$ cat src/rtl/operand_fetch_pkg.sv
// Shared widths, operand-bundle type and register-address decode for the
// operand fetch stage and its scoreboard.
package operand_fetch_pkg;

  localparam int unsigned DATA_WIDTH = 16;
  localparam int unsigned ADDR_WIDTH = 3;
  localparam int unsigned NUM_REGS   = 1 << ADDR_WIDTH;

  typedef logic [DATA_WIDTH-1:0] data_t;
  typedef logic [ADDR_WIDTH-1:0] addr_t;
  typedef logic [NUM_REGS-1:0]   reg_mask_t;

  typedef struct packed {
    data_t op1;
    data_t op2;
    addr_t dest;
    logic  wr;
  } operand_bundle_t;

  // Same one-hot decode the register file uses for its write demux.
  function automatic reg_mask_t addr_to_mask(input addr_t add);
    reg_mask_t mask;
    mask      = '0;
    mask[add] = 1'b1;
    return mask;
  endfunction

endpackage

$ cat src/rtl/operand_fetch_if.sv
// Decode/register-file/write-back/execute signals seen by operand_fetch.
// master is the surrounding pipeline, slave is operand_fetch itself.
interface operand_fetch_if;
  import operand_fetch_pkg::*;

  logic  in_valid;
  logic  in_ready;
  addr_t in_src1;
  addr_t in_src2;
  logic  in_use1;
  logic  in_use2;
  addr_t in_dest;
  logic  in_wr;

  addr_t readAdd1;
  addr_t readAdd2;
  data_t rf_out1;
  data_t rf_out2;

  logic  wb_write;
  addr_t wb_add;
  data_t wb_data;

  logic  out_valid;
  logic  out_ready;
  data_t out_op1;
  data_t out_op2;
  addr_t out_dest;
  logic  out_wr;

  modport master (
    output in_valid, in_src1, in_src2, in_use1, in_use2, in_dest, in_wr,
    output rf_out1, rf_out2, wb_write, wb_add, wb_data, out_ready,
    input  in_ready, readAdd1, readAdd2,
    input  out_valid, out_op1, out_op2, out_dest, out_wr
  );

  modport slave (
    input  in_valid, in_src1, in_src2, in_use1, in_use2, in_dest, in_wr,
    input  rf_out1, rf_out2, wb_write, wb_add, wb_data, out_ready,
    output in_ready, readAdd1, readAdd2,
    output out_valid, out_op1, out_op2, out_dest, out_wr
  );

endinterface

$ cat src/rtl/operand_fetch_reg_scoreboard.sv
// Pending-write scoreboard: one bit per register with an in-flight writer.
// busy already reflects a write-back retiring in the current cycle.
module reg_scoreboard #(
  parameter int unsigned NUM_REGS   = operand_fetch_pkg::NUM_REGS,
  parameter int unsigned ADDR_WIDTH = operand_fetch_pkg::ADDR_WIDTH
) (
  input  logic                  clk,
  input  logic                  reset,
  input  logic                  set_en,
  input  logic [ADDR_WIDTH-1:0] set_add,
  input  logic                  clr_en,
  input  logic [ADDR_WIDTH-1:0] clr_add,
  output logic [NUM_REGS-1:0]   busy
);

  logic [NUM_REGS-1:0] pending;
  logic [NUM_REGS-1:0] set_mask;
  logic [NUM_REGS-1:0] clr_mask;

  always_comb begin
    set_mask = '0;
    clr_mask = '0;
    if (set_en) set_mask = operand_fetch_pkg::addr_to_mask(set_add);
    if (clr_en) clr_mask = operand_fetch_pkg::addr_to_mask(clr_add);
  end

  assign busy = pending & ~clr_mask;

  // Set applied after clear: a newly issued writer outranks the retiring one.
  always_ff @(posedge clk) begin
    if (reset) pending <= '0;
    else       pending <= (pending & ~clr_mask) | set_mask;
  end

endmodule

$ cat src/rtl/operand_fetch.sv
// Operand fetch: register-file read with write-back bypass, RAW/WAW hazard
// stall via scoreboard, registered operand bundle and saturating stall count.
module operand_fetch #(
  parameter int unsigned DATA_WIDTH      = operand_fetch_pkg::DATA_WIDTH,
  parameter int unsigned ADDR_WIDTH      = operand_fetch_pkg::ADDR_WIDTH,
  parameter int unsigned NUM_REGS        = operand_fetch_pkg::NUM_REGS,
  parameter int unsigned STALL_CNT_WIDTH = 16
) (
  input  logic                       clk,
  input  logic                       reset,
  operand_fetch_if.slave             bus,
  output logic [STALL_CNT_WIDTH-1:0] stall_count
);

  logic [NUM_REGS-1:0]   busy;
  logic                  hazard;
  logic                  accept;
  logic [DATA_WIDTH-1:0] op1_sel;
  logic [DATA_WIDTH-1:0] op2_sel;
  logic                  out_valid_q;

  operand_fetch_pkg::operand_bundle_t bundle_q;

  assign bus.readAdd1 = bus.in_src1;
  assign bus.readAdd2 = bus.in_src2;

  assign hazard = (bus.in_use1 && busy[bus.in_src1]) ||
                  (bus.in_use2 && busy[bus.in_src2]) ||
                  (bus.in_wr   && busy[bus.in_dest]);

  assign bus.in_ready = !reset && (!out_valid_q || bus.out_ready) && !hazard;
  assign accept       = bus.in_valid && bus.in_ready;

  // The file only updates at the edge, so a same-cycle write-back is forwarded.
  assign op1_sel = (bus.wb_write && bus.wb_add == bus.in_src1) ? bus.wb_data : bus.rf_out1;
  assign op2_sel = (bus.wb_write && bus.wb_add == bus.in_src2) ? bus.wb_data : bus.rf_out2;

  reg_scoreboard #(
    .NUM_REGS  (NUM_REGS),
    .ADDR_WIDTH(ADDR_WIDTH)
  ) u_scoreboard (
    .clk    (clk),
    .reset  (reset),
    .set_en (accept && bus.in_wr),
    .set_add(bus.in_dest),
    .clr_en (bus.wb_write),
    .clr_add(bus.wb_add),
    .busy   (busy)
  );

  always_ff @(posedge clk) begin
    if (reset) begin
      out_valid_q <= 1'b0;
      bundle_q    <= '0;
    end else if (accept) begin
      out_valid_q   <= 1'b1;
      bundle_q.op1  <= op1_sel;
      bundle_q.op2  <= op2_sel;
      bundle_q.dest <= bus.in_dest;
      bundle_q.wr   <= bus.in_wr;
    end else if (bus.out_ready) begin
      out_valid_q <= 1'b0;
    end
  end

  always_ff @(posedge clk) begin
    if (reset)                                          stall_count <= '0;
    else if (bus.in_valid && hazard && stall_count != '1) stall_count <= stall_count + 1'b1;
  end

  assign bus.out_valid = out_valid_q;
  assign bus.out_op1   = bundle_q.op1;
  assign bus.out_op2   = bundle_q.op2;
  assign bus.out_dest  = bundle_q.dest;
  assign bus.out_wr    = bundle_q.wr;

endmodule

$ cat src/flat_wrapper.sv
// flat-port wrapper written by rule: the top's interface ports become plain ports
module operand_fetch_flat 
#(
  parameter int unsigned DATA_WIDTH      = operand_fetch_pkg::DATA_WIDTH,
  parameter int unsigned ADDR_WIDTH      = operand_fetch_pkg::ADDR_WIDTH,
  parameter int unsigned NUM_REGS        = operand_fetch_pkg::NUM_REGS,
  parameter int unsigned STALL_CNT_WIDTH = 16
)
  (clk, reset, stall_count, bus_in_valid, bus_in_src1, bus_in_src2, bus_in_use1, bus_in_use2, bus_in_dest, bus_in_wr, bus_rf_out1, bus_rf_out2, bus_wb_write, bus_wb_add, bus_wb_data, bus_out_ready, bus_in_ready, bus_readAdd1, bus_readAdd2, bus_out_valid, bus_out_op1, bus_out_op2, bus_out_dest, bus_out_wr);
  operand_fetch_if bus_i ();
  input  logic clk;
  input  logic reset;
  output logic [STALL_CNT_WIDTH-1:0] stall_count;
  input wire logic [$bits(bus_i.in_valid)-1:0] bus_in_valid;
  input wire logic [$bits(bus_i.in_src1)-1:0] bus_in_src1;
  input wire logic [$bits(bus_i.in_src2)-1:0] bus_in_src2;
  input wire logic [$bits(bus_i.in_use1)-1:0] bus_in_use1;
  input wire logic [$bits(bus_i.in_use2)-1:0] bus_in_use2;
  input wire logic [$bits(bus_i.in_dest)-1:0] bus_in_dest;
  input wire logic [$bits(bus_i.in_wr)-1:0] bus_in_wr;
  input wire logic [$bits(bus_i.rf_out1)-1:0] bus_rf_out1;
  input wire logic [$bits(bus_i.rf_out2)-1:0] bus_rf_out2;
  input wire logic [$bits(bus_i.wb_write)-1:0] bus_wb_write;
  input wire logic [$bits(bus_i.wb_add)-1:0] bus_wb_add;
  input wire logic [$bits(bus_i.wb_data)-1:0] bus_wb_data;
  input wire logic [$bits(bus_i.out_ready)-1:0] bus_out_ready;
  output wire logic [$bits(bus_i.in_ready)-1:0] bus_in_ready;
  output wire logic [$bits(bus_i.readAdd1)-1:0] bus_readAdd1;
  output wire logic [$bits(bus_i.readAdd2)-1:0] bus_readAdd2;
  output wire logic [$bits(bus_i.out_valid)-1:0] bus_out_valid;
  output wire logic [$bits(bus_i.out_op1)-1:0] bus_out_op1;
  output wire logic [$bits(bus_i.out_op2)-1:0] bus_out_op2;
  output wire logic [$bits(bus_i.out_dest)-1:0] bus_out_dest;
  output wire logic [$bits(bus_i.out_wr)-1:0] bus_out_wr;
  assign bus_i.in_valid = bus_in_valid;
  assign bus_i.in_src1 = bus_in_src1;
  assign bus_i.in_src2 = bus_in_src2;
  assign bus_i.in_use1 = bus_in_use1;
  assign bus_i.in_use2 = bus_in_use2;
  assign bus_i.in_dest = bus_in_dest;
  assign bus_i.in_wr = bus_in_wr;
  assign bus_i.rf_out1 = bus_rf_out1;
  assign bus_i.rf_out2 = bus_rf_out2;
  assign bus_i.wb_write = bus_wb_write;
  assign bus_i.wb_add = bus_wb_add;
  assign bus_i.wb_data = bus_wb_data;
  assign bus_i.out_ready = bus_out_ready;
  assign bus_in_ready = bus_i.in_ready;
  assign bus_readAdd1 = bus_i.readAdd1;
  assign bus_readAdd2 = bus_i.readAdd2;
  assign bus_out_valid = bus_i.out_valid;
  assign bus_out_op1 = bus_i.out_op1;
  assign bus_out_op2 = bus_i.out_op2;
  assign bus_out_dest = bus_i.out_dest;
  assign bus_out_wr = bus_i.out_wr;
  operand_fetch #(.DATA_WIDTH(DATA_WIDTH), .ADDR_WIDTH(ADDR_WIDTH), .NUM_REGS(NUM_REGS), .STALL_CNT_WIDTH(STALL_CNT_WIDTH)) u_core (.clk(clk), .reset(reset), .bus(bus_i), .stall_count(stall_count));
endmodule
$ cat config.mk
export PLATFORM = asap7
export DESIGN_NAME = operand_fetch_flat
export DESIGN_NICKNAME = d
export VERILOG_FILES = /design/src/rtl/operand_fetch_pkg.sv /design/src/rtl/operand_fetch_if.sv /design/src/rtl/operand_fetch_reg_scoreboard.sv /design/src/rtl/operand_fetch.sv /design/src/flat_wrapper.sv
export SDC_FILE = /design/constraint.sdc
export NUM_CORES = 1
export LEC_CHECK = 0
export ABC_AREA = 1
export BUFFER_PORTS_ARGS = -buffer_cell BUFx2_ASAP7_75t_R
export CELL_PAD_IN_SITES_DETAIL_PLACEMENT = 0
export CELL_PAD_IN_SITES_GLOBAL_PLACEMENT = 1
export CORE_MARGIN = 1.2
export CORE_UTILIZATION = 44
export CORNER = BC
export DETAILED_ROUTE_END_ITERATION = 16
export PLACE_DENSITY_LB_ADDON = 0.1
export REMOVE_ABC_BUFFERS = 1
export SLEW_MARGIN = 15
export SYNTH_ARGS = -nofsm -noshare
export SYNTH_HDL_FRONTEND = slang
export SYNTH_SLANG_ARGS = --single-unit
$ cat constraint.sdc
# times in ps, capacitances in fF
create_clock -name clk -period 380 [get_ports clk]
set_input_delay 38 -clock clk [delete_from_list [all_inputs] [get_ports clk]]
set_output_delay 38 -clock clk [all_outputs]
set_load 10 [all_outputs]
$ cat asap7_excerpts/config.mk
# From asap7/config.mk (excerpt)
# The design's config.mk overrides what is set with ?=.
export DONT_USE_CELLS          = *x1p*_ASAP7* *xp*_ASAP7*
export DONT_USE_CELLS          += SDF* ICG*
export IO_PLACER_H             ?= M4
export IO_PLACER_V             ?= M5
export MIN_ROUTING_LAYER       ?= M2
export MIN_CLK_ROUTING_LAYER   ?= M4
export MAX_ROUTING_LAYER       ?= M7
$ cat asap7_excerpts/tech.lef
# From asap7/lef/asap7_tech_1x_201209.lef (excerpt)
LAYER M1
  TYPE ROUTING ;
  DIRECTION VERTICAL ;
  PITCH 0.036 ;
  WIDTH 0.018 ;
END M1
LAYER M2
  TYPE ROUTING ;
  DIRECTION HORIZONTAL ;
  WIDTH 0.018 ;
  PITCH 0.045 0.036 ;
END M2
LAYER M3
  TYPE ROUTING ;
  DIRECTION VERTICAL ;
  PITCH 0.036 ;
  WIDTH 0.018 ;
END M3
LAYER M4
  TYPE ROUTING ;
  DIRECTION HORIZONTAL ;
  PITCH 0.048 ;
  WIDTH 0.024 ;
END M4
LAYER M5
  TYPE ROUTING ;
  DIRECTION VERTICAL ;
  PITCH 0.048 ;
  WIDTH 0.024 ;
END M5
LAYER M6
  TYPE ROUTING ;
  DIRECTION HORIZONTAL ;
  PITCH 0.064 ;
  WIDTH 0.032 ;
END M6
LAYER M7
  TYPE ROUTING ;
  DIRECTION VERTICAL ;
  PITCH 0.064 ;
  WIDTH 0.032 ;
  TYPE ROUTING ;
  DIRECTION VERTICAL ;
END M7
# From asap7/lef/asap7sc7p5t_28_R_1x_220121a.lef (excerpt)
SITE asap7sc7p5t
  CLASS CORE ;
  SIZE 0.054 BY 0.270 ;
END asap7sc7p5t
$ cat asap7_excerpts/setRC.tcl
# From asap7/setRC.tcl (excerpt)
# Resistance in kohm and capacitance in fF, per um of wire. Final timing uses extracted values instead.
set_layer_rc -layer M2 -resistance 4.62311E-02 -capacitance 1.84542E-01
set_layer_rc -layer M3 -resistance 3.63251E-02 -capacitance 1.53955E-01
set_layer_rc -layer M4 -resistance 2.03083E-02 -capacitance 1.89434E-01
set_layer_rc -layer M5 -resistance 1.93005E-02 -capacitance 1.71593E-01
set_layer_rc -layer M6 -resistance 1.18619E-02 -capacitance 1.76146E-01
set_layer_rc -layer M7 -resistance 1.25311E-02 -capacitance 1.47030E-01
set_wire_rc -signal -resistance 3.23151E-02 -capacitance 1.73323E-01
set_wire_rc -clock -resistance 5.13971E-02 -capacitance 1.44549E-01
$ cat asap7_excerpts/cells.lib
/* Parts of the Liberty data used for synthesis and timing (excerpt, values as in the source). It
   holds, for a selection of cell families, the type with the most instances after synthesis. It
   also covers part of the worst setup path after synthesis. Delay tables are given for some arcs of
   that path. The other tables are samples, cut to their first index points. Units and nominal
   conditions, the same in each file, are given once. Everything else is left out. */
/* asap7/lib/NLDM/asap7sc7p5t_AO_RVT_FF_nldm_211120.lib.gz */
library (asap7sc7p5t_AO_RVT_FF_nldm_211120) {
  delay_model : table_lookup;
  capacitive_load_unit (1,ff);
  leakage_power_unit : "1pW";
  time_unit : "1ps";
  voltage_unit : "1V";
  input_threshold_pct_fall : 50;
  input_threshold_pct_rise : 50;
  nom_temperature : 0;
  nom_voltage : 0.77;
  output_threshold_pct_fall : 50;
  output_threshold_pct_rise : 50;
  slew_lower_threshold_pct_fall : 10;
  slew_lower_threshold_pct_rise : 10;
  slew_upper_threshold_pct_fall : 90;
  slew_upper_threshold_pct_rise : 90;
  operating_conditions (PVT_0P77V_0C) {
    process : 1;
    temperature : 0;
    voltage : 0.77;
  }
  cell (AOI21x1_ASAP7_75t_R) {
    area : 0.11664;
    leakage_power () {
      value : 80.7926;
    }
    pin (Y) {
      direction : output;
      function : "(!A1 * !B) + (!A2 * !B)";
    }
    pin (A1) {
      direction : input;
      capacitance : 1.23979;
    }
    pin (A2) {
      direction : input;
      capacitance : 1.08977;
    }
    pin (B) {
      direction : input;
      capacitance : 1.24162;
    }
  }
}
/* asap7/lib/NLDM/asap7sc7p5t_INVBUF_RVT_FF_nldm_220122.lib.gz */
library (asap7sc7p5t_INVBUF_RVT_FF_nldm_211120) {
  lu_table_template (delay_template_7x7_x1) {
    variable_1 : input_net_transition;
    variable_2 : total_output_net_capacitance;
  }
  cell (INVx1_ASAP7_75t_R) {
    area : 0.04374;
    leakage_power () {
      value : 32.6162;
    }
    pin (Y) {
      direction : output;
      function : "!A";
    }
    pin (A) {
      direction : input;
      capacitance : 0.683716;
    }
  }
  cell (INVx2_ASAP7_75t_R) {
    area : 0.05832;
    pin (Y) {
      direction : output;
      function : "!A";
      timing () {
        related_pin : "A";
        timing_sense : negative_unate;
        timing_type : combinational;
        cell_rise (delay_template_7x7_x1) {
          index_1 ("5, 10, 20, 40, 80, 160, 320");
          index_2 ("1.44, 2.88, 5.76, 11.52, 23.04, 46.08, 92.16");
          values ( \
            "4.89116, 6.83512, 10.7036, 18.2808, 33.4802, 63.7118, 124.294", \
            "6.27745, 8.52927, 12.3304, 19.9639, 35.1223, 65.3697, 125.889", \
            "8.25895, 11.2629, 15.8389, 23.4689, 38.5453, 68.7406, 129.233", \
            "10.978, 14.9511, 21.1601, 30.3434, 45.7047, 75.9444, 136.188", \
            "14.7425, 20.1642, 28.4331, 40.8575, 59.4439, 89.9515, 150.031", \
            "20.3441, 27.3995, 38.5863, 55.3843, 80.322, 117.479, 178.268", \
            "28.7247, 38.2065, 52.6754, 75.2637, 109.333, 159.068, 234.122" \
          );
        }
      }
    }
    pin (A) {
      direction : input;
      capacitance : 1.32045;
    }
  }
}
/* asap7/lib/NLDM/asap7sc7p5t_OA_RVT_FF_nldm_211120.lib.gz */
library (asap7sc7p5t_OA_RVT_FF_nldm_211120) {
  lu_table_template (delay_template_7x7_x1) {
    variable_1 : input_net_transition;
    variable_2 : total_output_net_capacitance;
  }
  cell (OAI21x1_ASAP7_75t_R) {
    area : 0.11664;
    leakage_power () {
      value : 91.5746;
    }
    pin (Y) {
      direction : output;
      function : "(!A1 * !A2) + (!B)";
      timing () {
        related_pin : "A2";
        timing_sense : negative_unate;
        timing_type : combinational;
        cell_rise (delay_template_7x7_x1) {
          index_1 ("5, 10, 20, 40, 80, 160, 320");
          index_2 ("0.72, 1.44, 2.88, 5.76, 11.52, 23.04, 46.08");
          values ( \
            "7.62249, 9.5004, 13.1941, 20.5259, 35.1274, 64.3086, 122.646", \
            "8.79694, 10.7015, 14.4116, 21.754, 36.3768, 65.5727, 123.861", \
            "10.6223, 12.7978, 16.8088, 24.1873, 38.8103, 68.0325, 126.366", \
            "13.2696, 15.9262, 20.5735, 28.794, 43.4584, 72.717, 131.206", \
            "17.2274, 20.5181, 26.2519, 36.0986, 52.9224, 82.4706, 140.835", \
            "23.354, 27.4966, 34.5892, 46.7621, 66.4664, 100.974, 160.968", \
            "32.9131, 38.2257, 47.4283, 62.7154, 87.3468, 128.026, 197.173" \
          );
        }
      }
    }
    pin (A1) {
      direction : input;
      capacitance : 1.23921;
    }
    pin (A2) {
      direction : input;
      capacitance : 1.07892;
    }
    pin (B) {
      direction : input;
      capacitance : 1.37889;
    }
  }
}
/* asap7/lib/NLDM/asap7sc7p5t_SIMPLE_RVT_FF_nldm_211120.lib.gz */
library (asap7sc7p5t_SIMPLE_RVT_FF_nldm_250407) {
  cell (NAND2x1_ASAP7_75t_R) {
    area : 0.08748;
    cell_leakage_power : 73.0228;
    leakage_power () {
      value : 73.0228;
    }
    pin (Y) {
      direction : output;
      function : "(!A) + (!B)";
    }
    pin (A) {
      direction : input;
      capacitance : 1.07898;
    }
    pin (B) {
      direction : input;
      capacitance : 1.08055;
    }
  }
}
/* asap7/lib/NLDM/asap7sc7p5t_SEQ_RVT_FF_nldm_220123.lib */
library (asap7sc7p5t_SEQ_RVT_FF_nldm_220123) {
  power_lut_template (passive_power_template_7x1) {
    variable_1 : input_transition_time;
  }
  cell (DFFHQNx1_ASAP7_75t_R) {
    area : 0.2916;
    leakage_power () {
      value : 150.698;
    }
    pin (QN) {
      direction : output;
      function : "IQN";
    }
    pin (CLK) {
      direction : input;
      capacitance : 0.52201;
      internal_power () {
        when : "(!D * !QN)";
        fall_power (passive_power_template_7x1) {
          index_1 ("5, 10, 20");
          values ( \
            "0.729938, 0.724046, 0.718802" \
          );
        }
      }
    }
    pin (D) {
      direction : input;
      capacitance : 0.62135;
    }
    ff (IQN,IQNN) {
      clocked_on : "CLK";
      next_state : "!D";
    }
  }
}
Use of the excerpt's cells after synthesis

Instances and area:

| cell                          | count | area of all instances (um^2) |
|---|---|---|
| INVx1                         | 89    | 3.893 |
| AOI21x1                       | 73    | 8.515 |
| DFFHQNx1                      | 61    | 17.788 |
| NAND2x1                       | 60    | 5.249 |
| OAI21x1                       | 48    | 5.599 |
| INVx2                         | 6     | 0.350 |
| types not in the excerpt (24) | 173   | 18.035 |
| all cells                     | 510   | 59.428 |

Worst setup path after synthesis, arc by arc

No wires, ideal clock.

Path type: reg-to-reg
Clock arrival at the launching flip-flop: 0.0 ps

Arc by arc:

| cell     | arc       | transitions  | input transition (ps) | fanout | load capacitance (fF) | cell delay (ps) |
|---|---|---|---|---|---|---|
| DFFHQNx1 | CLK -> QN | rise -> fall | 0.0                   | 1      | 1.32                  | 33.7 |
| INVx2    | A -> Y    | fall -> rise | 16.6                  | 5      | 13.97                 | 25.5 |
| AND3x2   | B -> Y    | rise -> rise | 43.5                  | 4      | 3.24                  | 30.8 |
| AND4x2   | A -> Y    | rise -> rise | 16.4                  | 4      | 5.98                  | 35.6 |
| NAND3x2  | A -> Y    | rise -> fall | 27.0                  | 4      | 5.82                  | 15.4 |
| INVx3    | A -> Y    | fall -> rise | 30.2                  | 2      | 2.50                  | 10.4 |
| NAND3x1  | A -> Y    | rise -> fall | 12.4                  | 2      | 2.30                  | 10.6 |
| OAI21x1  | A2 -> Y   | fall -> rise | 25.3                  | 1      | 2.23                  | 15.9 |
| NOR2x2   | B -> Y    | rise -> fall | 22.6                  | 7      | 7.94                  | 19.0 |
| BUFx6f   | A -> Y    | fall -> fall | 24.6                  | 10     | 10.86                 | 21.6 |
| NOR2x1   | B -> Y    | fall -> rise | 13.1                  | 1      | 1.05                  | 9.0 |
| NOR2x1   | A -> Y    | rise -> fall | 19.4                  | 1      | 0.62                  | 10.3 |

Arrival time: 237.7 ps
Required time: 368.9 ps
Path slack: 131.2 ps

==> flow_metrics.py <==
metrics = {
    "outcome": {
        "outcome": "finished clean",
    },
    "drt": {
        "drt_iter0_drc": 57,
        "wl_um": 1193,
        "vias": 4267,
        "remaining_drc_errors": 0,
        "wl_m2_um": 480,
        "wl_m4_um": 136,
        "avgRoutedWirePerCell_um": 1.687,
        "ant_nets": 0,
        "wl_m3_um": 509,
        "drtPass1Iterations": 3,
        "vias_per_cell": 6.035,
    },
    "clock_tree": {
        "cts_tree": "built",
        "cts-root-buf": "BUFx4",
        "clk_latency_ps": 46,
        "cts_max_level": 3,
        "cts-resized-gates": 0,
        "cts_setup_buffers": 0,
        "cts_buffer_depth": 2,
        "cts_sinks": 61,
        "numCtsBuffers": 9,
        "clk_pin_slew_worst_paths_ps": 15,
        "cts_hold_buf": 0,
    },
    "logic_synthesis": {
        "synth_seq_cells": 61,
        "yosys.area.top_type": "DFFHQNx1",
        "ys_warn_count": 1,
        "synth_area_leaders": "DFFHQNx1 (30%), AOI21x1 (14%), OAI21x1 (9.4%), NAND2x1 (8.8%), NOR2x1 (6.6%)",
        "synth_cells": 510,
        "seq_area_frac_synth": 0.2993,
        "synthFlopType": "DFFHQNx1",
        "syn_avg_cell_area_um2": 0.1165,
        "async_flop_share": 0,
        "synth_cell_types": 30,
        "synth_top_area_frac": 0.2993,
        "netlist_area_um2": 59.43,
    },
    "flow_run": {
        "maxCapViolCount": 0,
    },
    "critical_path": {
        "end_kind": "output pin",
        "critPathKind": "flip-flop to output pin",
        "crit_path_start_kind": "flip-flop",
        "path_max_fanout": 3,
        "arrival_ps": 225,
        "required_ps": 342,
    },
    "floorplan": {
        "die_y_um": 14.02,
        "num_io_pins": 128,
        "die_area_um2": 196.6,
        "initial_core_util": 0.4535,
        "rows": 42,
        "fp.dieW_um": 14.02,
        "coreArea_um2": 131.0,
    },
    "global_routing": {
        "grt_max_degree": 33,
        "grt_overflow": 0,
        "grt_pass1_wl_um": 1940,
        "grt_use_total": 0.07705,
        "grt_pass1_vias": 4295,
    },
    "sta": {
        "hold_violations": 0,
        "period_minus_slack_ps": 262.6,
        "tns_ps": 0,
        "fin_ws_ps": 117.4,
        "tightest_slew_ps": 131.4,
        "hold-worst-slack_ps": 15.18,
        "rsz0062_at_grt": "false",
        "period_share": 0.6911,
        "fin_worst_skew_ps": 2.877,
        "max_slew_margin": 0.5895,
        "finalSetupViolCount": 0,
        "drv_slew": 0,
        "fmax_mhz": 3808,
    },
    "cells_and_area": {
        "layout_common_cells": "BUFx2 (128), INVx1 (88), AOI21x1 (73), DFFHQNx1 (61), NAND2x1 (60)",
        "syn_to_final_growth_pct": 18.82,
        "stdcell_area_um2": 70.61,
        "final_common_cell": "BUFx2",
        "finalNetCount": 689,
        "drive_gt1_frac": 0.3274,
        "diodes": 0,
    },
    "placement": {
        "gp_congestion": 0.5232,
        "dp_hpwl_um": 948.8,
        "place_area_um2": 68.83,
        "port_buffers": 127,
        "place_ws_ps": 81.14,
    },
    "hold_path": {
        "hp-class": "input pin to flip-flop",
    },
    "pwr": {
        "powerDensity_nw_per_um2": 9711,
        "leakage_nw": 41.32,
        "ir_drop_mv": 2.544,
        "power_mw": 0.6857,
    },
}
## path summary, 6_finish.rpt
check	start	to	slack, ps	cells past startpoint
min	bus_rf_out2[7]	u_core.bus.out_op2[7]$_SDFFE_PP0P_	15	4
min reg2reg	u_core.stall_count[15]$_SDFFE_PP0P_	u_core.stall_count[15]$_SDFFE_PP0P_	42	1
max reg2reg	u_core.u_scoreboard.pending[5]$_SDFF_PP0_	u_core.bus.out_op1[1]$_SDFFE_PP0P_	125	11
max	u_core.u_scoreboard.pending[5]$_SDFF_PP0_	bus_in_ready	117	9
## worst max-delay path, cell delays in order, from the launching register on
cell and delay [ps]:
DFFHQNx1 41, INVx1 12, OAI21x1 16, AOI21x1 13, AOI21x1 10, AOI21x1 11
OAI21x1 12, NAND3x1 20, INVx1 13, BUFx2 28
## where the power goes
part	switching, mW	total [mW]	internal (mW)	leakage [nW]
clock	0.0868	0.205	0.119	1.50
combinational	0.144	0.213	0.0690	29.9
sequential	0.00527	0.268	0.262	9.97
total	0.236	0.686	0.450	41.3
## sequential cells by signal, summed over array words and instances, names as in the netlist
| register | flops |
|---|---|
| u_core.bus.out_dest | 3 |
| u_core.bus.out_op1 | 16 |
| u_core.bus.out_op2 | 16 |
| u_core.bus.out_valid | 1 |
| u_core.bus.out_wr | 1 |
| u_core.stall_count | 16 |
| u_core.u_scoreboard.pending | 8 |
## cell usage after synthesis, drive strengths merged (2+ instances only)
| master | count |
|---|---|
| AND2 | 5 |
| OAI21 | 48 |
| AO21 | 21 |
| NOR3 | 2 |
| XOR2 | 12 |
| DFFHQN | 61 |
| AND4 | 2 |
| NAND3 | 11 |
| AND3 | 9 |
| INV | 97 |
| OA21 | 20 |
| NAND2 | 61 |
| NOR2 | 50 |
| BUF | 33 |
| AOI21 | 73 |
| OA211 | 2 |
## through the flow
stage | instances | util
floorplan | 477 | -
global placement | 694 | 0.5253
detailed placement | 694 | 0.5253
CTS | 707 | 0.5388
global route | 707 | 0.5388
finish | 707 | 0.5388
## cell type report
type	count	area [um^2]
timing repair buffer	133	9.783
multi-input combinational	319	34.41
clock buffer	13	1.779
inverter	97	4.403
fill	756	60.43
sequential	61	17.79
tap	84	2.449
## per-layer routing
metal / vias up / global-route usage / part of all wire
M1: 1817 / - / -
M2: 2165 / 0.1689 / 0.40
M3: 213 / 0.1334 / 0.43
M4: 72 / 0.04373 / 0.11
M5: 0 / 0.03576 / 0.055
M6: 0 / 0 / 0
M7: - / 0 / 0
## kinds of logic (layout without fill, tap and decap cells)
family | count (synthesis) | in the layout | share of synthesized area
buf+inv | 130 | 243 | 0.1217
xor+xnor | 13 | 13 | 0.03508
flops | 61 | 61 | 0.2993
compound gates | 165 | 165 | 0.3091
simple gates | 141 | 141 | 0.2348
No activity file was read; power rests on OpenSTA's default activity.
